[src/rtl/threshold_alarm_monitor_pkg.sv]
// Shared widths, reset thresholds, buzzer state encoding and a saturating counter helper
// for the threshold alarm monitor.
package threshold_alarm_monitor_pkg;

  localparam int SAMPLE_W     = 8;
  localparam int SUM_W        = SAMPLE_W + 1;
  localparam int TEMP_RST_DEF = 26;
  localparam int HUM_RST_DEF  = 60;
  localparam int BEEP_TMR_W   = 25;
  localparam int CNT_W        = 4;

  typedef logic [SAMPLE_W-1:0] sample_t;
  typedef logic [CNT_W-1:0]    cnt_t;

  typedef enum logic [1:0] {
    BZ_OFF = 2'd0,
    BZ_ON  = 2'd1,
    BZ_GAP = 2'd2
  } buzz_state_t;

  function automatic cnt_t sat_inc(input cnt_t v, input cnt_t lim);
    return (v >= lim) ? lim : v + CNT_W'(1);
  endfunction

endpackage

[src/rtl/threshold_alarm_monitor_cmp.sv]
// One sensor channel: confirm counter, over/under-threshold test with hysteresis and
// the level alarm flag. The flag rises one cycle after the counter reaches the limit.
module thr_channel_cmp
  import threshold_alarm_monitor_pkg::*;
#(
  parameter int HYST      = 2,
  parameter int CONFIRM_N = 3
) (
  input  logic    clk,
  input  logic    rst,
  input  logic    sample_vld,
  input  sample_t value,
  input  sample_t thr,
  input  logic    clr_cnt,
  output logic    alarm
);

  localparam cnt_t             CONF   = CNT_W'(CONFIRM_N);
  localparam logic [SUM_W-1:0] HYST_W = SUM_W'(HYST);

  cnt_t cnt_d, cnt_q;
  logic alarm_d, alarm_q;
  logic over, under;

  always_comb begin
    over    = {1'b0, value} >= {1'b0, thr};
    under   = ({1'b0, value} + HYST_W) < {1'b0, thr};
    cnt_d   = cnt_q;
    alarm_d = alarm_q;
    if (cnt_q == CONF) alarm_d = 1'b1;
    if (sample_vld) begin
      cnt_d = over ? sat_inc(cnt_q, CONF) : '0;
      if (under) alarm_d = 1'b0;
    end
    // A fresh threshold restarts confirmation, even if a sample lands in the same cycle.
    if (clr_cnt) cnt_d = '0;
  end

  always_ff @(posedge clk) begin
    if (rst) begin
      cnt_q   <= '0;
      alarm_q <= 1'b0;
    end else begin
      cnt_q   <= cnt_d;
      alarm_q <= alarm_d;
    end
  end

  assign alarm = alarm_q;

endmodule

[src/rtl/threshold_alarm_monitor.sv]
// Captures toggled threshold pairs from the setter, runs both channel comparators and
// drives alarm flags plus a mutable on/off beep pattern.
module threshold_alarm_monitor
  import threshold_alarm_monitor_pkg::*;
#(
  parameter int TEMP_RST     = TEMP_RST_DEF,
  parameter int HUM_RST      = HUM_RST_DEF,
  parameter int HYST         = 2,
  parameter int CONFIRM_N    = 3,
  parameter int BEEP_ON_CYC  = 25000000,
  parameter int BEEP_OFF_CYC = 25000000
) (
  input  logic                clk,
  input  logic                rst,
  input  logic                trig_newd,
  input  logic [SAMPLE_W-1:0] I_Temp,
  input  logic [SAMPLE_W-1:0] I_RH,
  input  logic [SAMPLE_W-1:0] temp,
  input  logic [SAMPLE_W-1:0] rh,
  input  logic                data_valid,
  input  logic                mute,
  output logic                thr_upd,
  output logic                alarm_temp,
  output logic                alarm_hum,
  output logic                alarm_any,
  output logic                buzzer
);

  localparam logic [BEEP_TMR_W-1:0] ON_LAST  = BEEP_TMR_W'(BEEP_ON_CYC - 1);
  localparam logic [BEEP_TMR_W-1:0] OFF_LAST = BEEP_TMR_W'(BEEP_OFF_CYC - 1);

  logic    trig_d, trig_q;
  sample_t thr_temp_d, thr_temp_q;
  sample_t thr_hum_d, thr_hum_q;
  logic    thr_upd_d, thr_upd_q;
  logic    alarm_any_d, alarm_any_q;
  logic    muted_d, muted_q;
  logic    new_thr, mute_eff;
  logic    alarm_temp_w, alarm_hum_w;

  buzz_state_t           state_q;
  logic [BEEP_TMR_W-1:0] timer_q;
  logic                  buzzer_q;

  always_comb begin
    new_thr     = trig_newd ^ trig_q;
    trig_d      = trig_newd;
    thr_temp_d  = new_thr ? I_Temp : thr_temp_q;
    thr_hum_d   = new_thr ? I_RH   : thr_hum_q;
    thr_upd_d   = new_thr;
    alarm_any_d = alarm_temp_w | alarm_hum_w;
    // Mute lasts for one alarm episode and is only accepted while that episode is active.
    muted_d = muted_q;
    if (!alarm_any_q)  muted_d = 1'b0;
    else if (mute)     muted_d = 1'b1;
    mute_eff = muted_q | (mute & alarm_any_q);
  end

  always_ff @(posedge clk) begin
    if (rst) begin
      trig_q      <= 1'b0;
      thr_temp_q  <= SAMPLE_W'(TEMP_RST);
      thr_hum_q   <= SAMPLE_W'(HUM_RST);
      thr_upd_q   <= 1'b0;
      alarm_any_q <= 1'b0;
      muted_q     <= 1'b0;
    end else begin
      trig_q      <= trig_d;
      thr_temp_q  <= thr_temp_d;
      thr_hum_q   <= thr_hum_d;
      thr_upd_q   <= thr_upd_d;
      alarm_any_q <= alarm_any_d;
      muted_q     <= muted_d;
    end
  end

  // Samples see the thresholds held before any same-cycle update.
  thr_channel_cmp #(.HYST(HYST), .CONFIRM_N(CONFIRM_N)) u_temp_cmp (
    .clk        (clk),
    .rst        (rst),
    .sample_vld (data_valid),
    .value      (temp),
    .thr        (thr_temp_q),
    .clr_cnt    (new_thr),
    .alarm      (alarm_temp_w)
  );

  thr_channel_cmp #(.HYST(HYST), .CONFIRM_N(CONFIRM_N)) u_hum_cmp (
    .clk        (clk),
    .rst        (rst),
    .sample_vld (data_valid),
    .value      (rh),
    .thr        (thr_hum_q),
    .clr_cnt    (new_thr),
    .alarm      (alarm_hum_w)
  );

  always_ff @(posedge clk) begin
    if (rst) begin
      state_q  <= BZ_OFF;
      timer_q  <= '0;
      buzzer_q <= 1'b0;
    end else if (!alarm_any_q || mute_eff) begin
      state_q  <= BZ_OFF;
      timer_q  <= '0;
      buzzer_q <= 1'b0;
    end else begin
      case (state_q)
        BZ_OFF: begin
          state_q  <= BZ_ON;
          timer_q  <= '0;
          buzzer_q <= 1'b1;
        end
        BZ_ON: begin
          if (timer_q == ON_LAST) begin
            state_q  <= BZ_GAP;
            timer_q  <= '0;
            buzzer_q <= 1'b0;
          end else begin
            timer_q <= timer_q + 1'b1;
          end
        end
        BZ_GAP: begin
          if (timer_q == OFF_LAST) begin
            state_q  <= BZ_ON;
            timer_q  <= '0;
            buzzer_q <= 1'b1;
          end else begin
            timer_q <= timer_q + 1'b1;
          end
        end
        default: begin
          state_q  <= BZ_OFF;
          timer_q  <= '0;
          buzzer_q <= 1'b0;
        end
      endcase
    end
  end

  assign thr_upd    = thr_upd_q;
  assign alarm_temp = alarm_temp_w;
  assign alarm_hum  = alarm_hum_w;
  assign alarm_any  = alarm_any_q;
  assign buzzer     = buzzer_q;

endmodule

[config.mk]
export PLATFORM = ihp-sg13g2
export DESIGN_NAME = threshold_alarm_monitor
export DESIGN_NICKNAME = d
export VERILOG_FILES = /design/src/rtl/threshold_alarm_monitor_pkg.sv /design/src/rtl/threshold_alarm_monitor_cmp.sv /design/src/rtl/threshold_alarm_monitor.sv
export SDC_FILE = /design/constraint.sdc
export NUM_CORES = 1
export LEC_CHECK = 0
export ABC_AREA = 1
export BUFFER_PORTS_ARGS = -buffer_cell sg13g2_buf_4
export CAP_MARGIN = 25
export CORE_MARGIN = 17
export CORE_UTILIZATION = 60
export CTS_CLUSTER_DIAMETER = 80
export DETAILED_ROUTE_END_ITERATION = 12
export HOLD_SLACK_MARGIN = 0.02
export PLACE_DENSITY = 0.93
export SLEW_MARGIN = 15
export SYNTH_ARGS = -nofsm -noshare
export SYNTH_HDL_FRONTEND = slang
export SYNTH_SLANG_ARGS = --single-unit
[constraint.sdc]
create_clock -name clk -period 5.03 [get_ports clk]
set_clock_uncertainty 0.05 [all_clocks]
set_input_delay 0.2515 -clock clk [delete_from_list [all_inputs] [get_ports clk]]
set_output_delay 0.2515 -clock clk [all_outputs]
set_load 0.03 [all_outputs]
==> results.md <==
- List of cells traversed by the critical path: nand2_2, nor3_2, nand4_1, nor3_2, nand3_1, nor3_2, nand3_1, nor3_2, nand2_2, nand2_2, nor2b_2
- Final RePlAce weighted congestion: 0.507
- Placement Setup Slack: ~3.1 ns
- Inserted Diodes: 0
- Total I/O pin count: 42
- Synth area leaders: sg13g2_dfrbpq_1, sg13g2_nand2_1, sg13g2_inv_1
- Half-perimeter wire length after detailed placement: 7.49 mm
- Leakage Power: 0.164 uW
- Effective utilization at floorplan: 62.5%
- DP Cell Count: 473
- Total clock buffers created by CTS: 9
- Largest fanout on the critical path: 5
- Post-synth top area share: 49.2%
- Die area: 16,300 um2
- Power density over the cells: 127 nW/um2
- Main flop type after synthesis: sg13g2_dfrbpq_1
- Total Wirelength: 9.25 mm
- Required time at the worst-slack endpoint: 5.10 ns
- Max-fanout violation count: 0
- Clk sink count: 53
- Final-stage net count: ~520
- VDD IR max: around 1.4 mV
- Via count of the first global-routing pass: about 2,600
- Mean area per synthesized cell: 14.0 um2
- Clock transition at the registers of the reported paths: 0.05 ns
- Port-buffer cells: slightly above 40
- Share of final-layout standard cells stronger than drive strength 1: 12.4%
- Class of the tightest hold or removal check: in -> reg
- Flop and latch count out of synthesis: 53
- Total of warnings raised by yosys: 1
- Clock period minus final worst setup slack: 1.98 ns
- Synthesized area: 5280 um2
- Number of tap cells inserted: 0
- Dominant cell type by area after synthesis: sg13g2_dfrbpq_1
- Number of endpoints failing setup at the final stage: 0
- Worst setup EP type: flip-flop
- Master of the slowest instance on the critical path: sg13g2_nand4_1
- Area grow syn2layout: 21.5%
- Iteration-0 DRC Markers: 217
- Switching Share: 17.0%
- Global-route wire length before repair: between 15 and 20 mm
- Largest net degree at the start of global routing: 9
- Total gr overflow: 0
- Number of antenna-violating nets in the routed design: 0
- Category of the worst setup path launch point: flip-flop
- Sequential share of power: 71.4%
- Height of the die: 128 um
- Sequential area share after synthesis: 49.2%
- Share of the cycle needed by the critical path after routing: 39.4%
- Internal power contribution: roughly 680 uW
- Unique masters post-synth: 26
- Post-Synthesis Cells: 378
- Post-route setup TNS: 0 ns
- Fmax achieved: 505 MHz
- Area inside the core boundary: 8450 um2
- Worst path buffer plus inverter count: 0
- Number of DRC violations after detailed routing: 0
- Worst hold slack across all endpoints: 0.111 ns
- Total setup buffers inserted after CTS: 0
- Measured slew at the worst slew-check pin: 0.273 ns
- Outcome: complete, no violations
- Worst Slack Setup Final: just over 3 ns
- Via Count: between 2,000 and 3,000
- Clock Power Share: 19.8%
- Total number of H-tree levels: 3
- Standard cell area after detailed placement: 6260 um2
- Root buf cell: sg13g2_buf_4
- DRT Pass-1 Iters: 4
- Number of antenna violations at the first check in global routing: 0
- GRT Total Usage: 8.38%
- Wirelength per Cell: around 19 um
- Worst skew pair latency: around 0.24 ns
- Die width: 128 um
- Drt via density: 5.46
- Total of hold buffers inserted after clock tree synthesis: 0
- Quantity of gates resized following cts: 0
- Final-report hold violation count: 0
- Worst reg-to-reg setup slack: between 3 and 4 ns
- Bufs on Longest Clock Path: 2
- TritonCTS clock tree: done
- Setup repair after global routing missed its margin: false
- Comb power frac: around 9%
- Max transition margin: 89.1%
- Filler-free cell count of the finished design: 485
- Top Family by Delay on Critical Path: simple AND/OR/NAND/NOR gates
- CP max stage delay: 0.24 ns
- Max-cap check violation count: 0
- Switching power total: 138 uW
- Most frequent cell on the critical path: sg13g2_nor3_2
- Critical Path AT: just over 2 ns
- Setup CP Type: reg -> reg
- Placement row count: 24
- Post-route cell area: ~6400 um2
- Pins Over Slew Limit: 0
## cell usage after synthesis (all sizes together), types with 2 or more instances
cell	number
and3	3
buf	3
nand4	3
inv	70
nand2	57
xnor2	9
and2	2
a21oi	18
nor3	26
nor2b	5
nand3	14
nand2b	8
nor4	6
nor2	47
o21ai	29
a22oi	20
dfrbpq	53
## final timing paths
| kind | startpoint | end | cells past startpoint |
|---|---|---|---|
| setup / recovery | timer_q[0] | timer_q[23] | 11 |
| hold / removal | rst | trig_q | 2 |
| setup reg to reg | timer_q[0] | timer_q[23] | 11 |
| hold reg to reg | timer_q[0] | timer_q[0] | 1 |
## cells in the final DEF, fill, tap and decap left out, drive strengths merged, types with 2 or more instances in the layout
cell	instances
inv	73
nand2	57
buf	55
dfrbpq	53
tiehi	53
nor2	47
o21ai	29
nor3	26
a22oi	20
a21oi	18
nand3	14
xnor2	9
nand2b	8
nor4	6
nor2b	5
nand4	3
and3	3
and2	2
## worst register-to-register path, stage delays in order (launching register included)
cell	delay [ns]
sg13g2_dfrbpq_1	0.22
sg13g2_nand2_2	0.08
sg13g2_nor3_2	0.13
sg13g2_nand4_1	0.24
sg13g2_nor3_2	0.18
sg13g2_nand3_1	0.18
sg13g2_nor3_2	0.17
sg13g2_nand3_1	0.20
sg13g2_nor3_2	0.20
sg13g2_nand2_2	0.10
sg13g2_nand2_2	0.04
sg13g2_nor2b_2	0.09
## through the flow
step	utilization, %	total power [uW]
after detailed placement	74.1	660
after global placement	74.1	656
final	75.9	815
after global routing	75.9	844
after floorplan	-	630
after CTS	75.9	818
## metal layers
metal | part of all wire, % | global-route usage, % | vias to the layer above | wire (um)
Metal5 | 0 | 0 | - | 0
Metal4 | 5.0 | 0.0293 | 0 | 463
Metal3 | 35 | 10.5 | 86 | 3270
Metal2 | 60 | 24.7 | 1118 | 5520
Metal1 | - | - | 1445 | -
## sequential cells by signal (all words and copies together) (netlist names)
name,count
alarm_any,1
buzzer,1
muted_q,1
state_q,1
thr_hum_q,8
thr_temp_q,8
thr_upd,1
timer_q,25
trig_q,1
u_hum_cmp.alarm,1
u_hum_cmp.cnt_q,2
u_temp_cmp.alarm,1
u_temp_cmp.cnt_q,2
## power by group through the flow
stage / clock network, uW / logic, uW / registers (uW)
final: 161 / 72.2 / 582
after global routing: 182 / 80.6 / 582
after CTS: 166 / 70.9 / 581
after detailed placement: 0 / 70.4 / 590
after global placement: 0 / 67.2 / 589
after floorplan: 0 / 40.9 / 589
## kinds of logic after synthesis
family,synth area share (%)
and+or+nand+nor,27.5
DFF,49.2
xor gates and xnor gates,2.75
AOI/OAI and AO/OA,12.7
other,0.138
buffers and inverters,7.64
## cell type report
cell class                      instances  area, um2
Clock buffer                            9        131
Sequential cell                        53       2600
Timing Repair Buffer                   46        631
Clock inverter                          3       16.3
Tie cell                               53        385
Inverter                               70        381
Multi-Input combinational cell        251       2270
Fill cell                             361       2040
No activity file was read; power rests on OpenSTA's default activity.
